$ cat src/rtl/modexp_ctrl.sv
// modexp_ctrl: right-to-left square-and-multiply sequencer driving an external mod reduction unit
module modexp_ctrl #(
  parameter int BITS = 128
) (
  input  logic              clk,
  input  logic              reset,
  input  logic              go,
  input  logic [BITS-1:0]   M,
  input  logic [BITS-1:0]   E,
  input  logic [BITS-1:0]   N,
  output logic [BITS-1:0]   R,
  output logic              done,
  output logic              mod_go,
  output logic [2*BITS:0]   mod_X,
  output logic [2*BITS:0]   mod_Y,
  input  logic [BITS-1:0]   mod_R,
  input  logic              mod_done
);
  localparam int CW = $clog2(BITS) + 1;
  localparam logic [1:0] T_BASE = 2'd0;
  localparam logic [1:0] T_ACC = 2'd1;
  typedef enum logic [2:0] {IDLE, MUL, RED, REL, NEXT, DONE} state_t;
  state_t state, state_nx;
  logic [BITS-1:0] e_reg, n_reg, base, acc, mplier;
  logic [2*BITS-1:0] prod, mcand, prod_nx;
  logic [CW-1:0] cnt;
  logic [1:0] tgt;
  logic mul_f, sq_f, mul_last, take, e_more, do_mul, do_sq;
  assign prod_nx = mplier[0] ? prod + mcand : prod;
  assign mul_last = cnt == CW'(BITS - 1);
  assign take = mod_go && mod_done;
  assign e_more = |e_reg[BITS-1:1];
  assign do_mul = e_reg[0] && !mul_f;
  assign do_sq = e_more && !sq_f;
  assign mod_X = {{(BITS+1){1'b0}}, n_reg};
  assign done = state == DONE;
  always_comb begin
    state_nx = state;
    case (state)
      IDLE: state_nx = !go ? IDLE : (~|N[BITS-1:1] || ~|E) ? DONE : RED;
      MUL: state_nx = mul_last ? RED : MUL;
      RED: state_nx = take ? REL : RED;
      REL: state_nx = mod_done ? REL : NEXT;
      NEXT: state_nx = (do_mul || do_sq) ? MUL : e_more ? NEXT : DONE;
      default: state_nx = DONE;
    endcase
    if (!go) state_nx = IDLE;
  end
  always_ff @(posedge clk) begin
    if (reset) state <= IDLE;
    else state <= state_nx;
  end
  // mod_go rises only a cycle after mod_Y is loaded, and never while a stale done is pending
  always_ff @(posedge clk) begin
    if (reset) begin
      R <= '0;
      mod_go <= 1'b0;
      mod_Y <= '0;
      e_reg <= '0;
      n_reg <= '0;
      base <= '0;
      acc <= '0;
      prod <= '0;
      mcand <= '0;
      mplier <= '0;
      cnt <= '0;
      tgt <= T_BASE;
      mul_f <= 1'b0;
      sq_f <= 1'b0;
    end else begin
      mod_go <= go && state == RED && !mod_done;
      if (go) begin
        case (state)
          IDLE: begin
            e_reg <= E;
            n_reg <= N;
            acc <= BITS'(1);
            tgt <= T_BASE;
            mul_f <= 1'b0;
            sq_f <= 1'b0;
            mod_Y <= {{(BITS+1){1'b0}}, M};
            R <= ~|N[BITS-1:1] ? '0 : ~|E ? BITS'(1) : R;
          end
          MUL: begin
            prod <= prod_nx;
            mcand <= mcand << 1;
            mplier <= mplier >> 1;
            cnt <= cnt + CW'(1);
            if (mul_last) mod_Y <= {1'b0, prod_nx};
          end
          RED: begin
            if (take && tgt == T_ACC) acc <= mod_R;
            if (take && tgt == T_BASE) base <= mod_R;
          end
          NEXT: begin
            if (do_mul || do_sq) begin
              mcand <= {{BITS{1'b0}}, do_mul ? acc : base};
              mplier <= base;
              prod <= '0;
              cnt <= '0;
              tgt <= do_mul ? T_ACC : T_BASE;
              mul_f <= mul_f || do_mul;
              sq_f <= sq_f || !do_mul;
            end else begin
              e_reg <= e_reg >> 1;
              mul_f <= 1'b0;
              sq_f <= 1'b0;
              if (!e_more) R <= acc;
            end
          end
          default: ;
        endcase
      end
    end
  end
endmodule
$ cat config.mk
export PLATFORM = ihp-sg13g2
export DESIGN_NAME = modexp_ctrl
export DESIGN_NICKNAME = d
export VERILOG_FILES = /design/src/rtl/modexp_ctrl.sv
export SDC_FILE = /design/constraint.sdc
export NUM_CORES = 2
export LEC_CHECK = 0
export ABC_AREA = 1
export ABC_CLOCK_PERIOD_IN_PS = 3000
export BUFFER_PORTS_ARGS = -buffer_cell sg13g2_buf_4
export CORE_MARGIN = 22
export CORE_UTILIZATION = 50
export DETAILED_ROUTE_END_ITERATION = 8
export PLACE_DENSITY = 0.74
export SLEW_MARGIN = 20
export SYNTH_ARGS = -nofsm -noshare
export SYNTH_HDL_FRONTEND = slang
export SYNTH_SLANG_ARGS = --single-unit
$ cat constraint.sdc
create_clock -name clk -period 3 [get_ports clk]
set_input_delay 0.15 -clock clk [delete_from_list [all_inputs] [get_ports clk]]
set_output_delay 0.15 -clock clk [all_outputs]
set_load 0.01 [all_outputs]
==> run_results.csv <==
group,metric,value,unit
status,status,"finished, violations left",
status,violations,"max-fanout violations, negative setup slack",
yosys,syn_avg_cell_area,13.2,um^2
timing,slew_viol_final,0,
cts,htree_levels,5,
timing,drv_fanout,1,
timing,min_period,3490,ps
yosys,netlist_instances,13300,
placement,gp_congestion,0.588,
global_route,grt_pass1_vias,96200,
critical_path,crit_path_end_kind,"register",
critical_path,worstPathArrival,3810,ps
cts,cts_sinks,1551,
global_route,globalRouteTotalUtil,15.0,%
timing,finalSetupViolCount,241,
floorplanning,ios,1160,
run,drv_cap,0,
power,p_leak,9.19,uW
floorplanning,rows,156,
yosys,ys.warnings.count,1,
floorplanning,core_region_area,0.350,mm^2
cts,clk_latency,470,ps
critical_path,crit_top_cell,"nand2_2",
drt,drc,0,
cts,numCtsBuffers,243,
placement,io_buffers,1029,
timing,min_period_over_period,116,%
critical_path,critPathKind,"reg2reg",
yosys,ys_types,36,
yosys,synth_common_cells,"2443 x a21oi_1, 1554 x nor2_1, 1551 x dfrbpq_1",
drt,avgViaCountPerCell,5.87,
placement,dp_hpwl,394000,um
yosys,yosysTopAreaCellShare,43.1,%
critical_path,crit_path_max_incr_delay,190,ps
cts,tritoncts,"done",
critical_path,crit_family,"simple AND/OR/NAND/NOR gates",
floorplanning,dieArea,0.407,mm^2
cts,path_clk_slew,30,ps
power,ir_drop,11.1,mV
final_layout,area_delta_synth_final,27.4,%
final_layout,fill_cells,18100,
min_path,hold_class,"in2reg",
final_layout,reg_top3,"mcand: 256 flops, mod_Y: 256 flops, prod: 256 flops",
final_layout,nets,17600,
power,pwr_density_cell,224,mW/mm^2
timing,tns,-68860,ps
yosys,synth_seq_area_share,43.1,%
critical_path,cp_slowest_cell,"dfrbpq_2",
final_layout,drive_above_1_share,12.3,%
cts,root_buffer,"buf_16",
yosys,ys_top_cells_by_area,"dfrbpq_1 43%, a21oi_1 13%, o21ai_1 7.6%, nor2_1 6.4%, nand2_1 5.5%",
timing,finalHoldViolCount,0,
timing,tightest_slew,585,ps
floorplanning,initial_core_util,50.4,%
timing,rsz0062_at_grt,"yes",
critical_path,critPathMaxFanout,3,
yosys,synth.most_common_cell,"a21oi_1",
yosys,yosysTopAreaCell,"dfrbpq_1",
floorplanning,die_w,638,um
yosys,synth-seq-cells,1551,
timing,fmax,286,MHz
timing,skew,41.8,ps
critical_path,startpoint_type,"register",
drt,routed_wl,494000,um
drt,drtIter0Drc,7380,
yosys,syn_area,0.176,mm^2
cts,clk_path_buf_depth,4,
critical_path,critPathRequiredTime,3310,ps
placement,place_worst_setup_slack,-444,ps
critical_path,crit_buf_inv,4,
timing,timing.final.ws_setup,-495,ps
drt,drt_first_pass_iters,6,
global_route,grt_pass1_wl,715000,um
global_route,grt_max_degree,17,
drt,ant_nets,0,
drt,post_drt_wl_per_cell,28.9,um
global_route,gr-total-overflow,0,
global_route,grt_antenna_before_repair,6,
floorplanning,die_y,638,um
yosys,yosys_most_used_dff,"dfrbpq_1",
drt,vias,100000,
floorplanning,tap_cells,0,
timing,maxSlewHeadroom,76.7,%
==> layout by cell type, fill, tap and decap left out, drive strengths merged, types with 44 or more instances in the layout <==
cell	synthesis	routed
a21o	145	145
a21oi	2451	2451
a22oi	132	132
and2	76	76
buf	1408	2968
dfrbpq	1551	1551
dlygate4sd3	0	517
inv	1482	1483
mux2	109	109
nand2	1608	1608
nand2b	323	323
nand3	231	231
nand4	44	44
nor2	1589	1589
nor2b	264	264
nor3	76	76
nor4	94	94
o21ai	1475	1475
tiehi	1	1551
tielo	1	130
xnor2	228	228
==> per-stage QoR <==
step | instance area, um^2 | utilization, % | hold slack, ps | instances | total power [uW]
after floorplan | 189000 | - | 259 | 15000 | 30300
after global placement | 203000 | 58.0 | 273 | 16200 | 31500
after detailed placement | 203000 | 58.0 | 279 | 16200 | 31600
after CTS | 224000 | 63.9 | 86.5 | 17100 | 50200
after global routing | 225000 | 64.2 | 23.0 | 17100 | 51400
final | 225000 | 64.2 | 261 | 17100 | 50400
==> worst min-delay path: cells and delay by family <==
kind,cells,cell delay (ps)
and+or+nand+nor,1,40
AOI/OAI and AO/OA,1,70
buffers and inverters,2,440
==> layer usage <==
metal / wire length, um / GRT usage (%) / up-vias
Metal5: 489 / 0.0206 / -
Metal2: 248000 / 37.5 / 46100
Metal4: 40900 / 1.66 / 49
Metal3: 205000 / 22.5 / 4187
Metal1: - / - / 49900
==> worst paths after layout <==
path	startpoint	end	slack, ps	cells after the start
min	mod_R[78]	acc[78]$_SDFFE_PP0P_	260	4
max reg2reg	prod[1]$_SDFFE_PP0P_	prod[189]$_SDFFE_PP0P_	-490	51
min reg2reg	cnt[4]$_SDFFE_PP0P_	cnt[4]$_SDFFE_PP0P_	290	2
max	prod[1]$_SDFFE_PP0P_	prod[189]$_SDFFE_PP0P_	-490	51
==> timing repair <==
action	in CTS	in global routing
hold buffers	517	0
setup endpoints to repair	237	771
hold endpoints to repair	654	0
pin swaps	10	94
gates resized for setup	99	240
setup buffers	132	83
==> power by group <==
part / total (uW) / switching [uW] / internal (uW)
clock network: 18400 / 6520 / 11900
logic: 3060 / 1710 / 1350
registers: 28900 / 251 / 28600
total: 50400 / 8480 / 41900
==> logic make-up after synthesis <==
family / after synthesis / synth area share [%]
AND/OR/NAND/NOR: 4320 / 19.8
AO/OA/AOI/OAI: 4212 / 22.1
buffers and inverters: 2895 / 12.0
flip-flops: 1551 / 43.1
XOR/XNOR: 230 / 1.89
multiplexers: 109 / 1.12
other: 2 / 0.00823
==> cell type report <==
cell class,instances,area (um^2),area share [%]
diodes,2,10.9,0.00484
clock inverters,1,5.44,0.00242
flip-flops and latches,1551,76000,33.8
multi-input cells,8871,80200,35.7
repair buffers,3240,37100,16.5
tie cells,1681,12200,5.43
inverters,1482,8140,3.62
clock buffers,245,11100,4.94
Power figures use the tool's default switching activity.
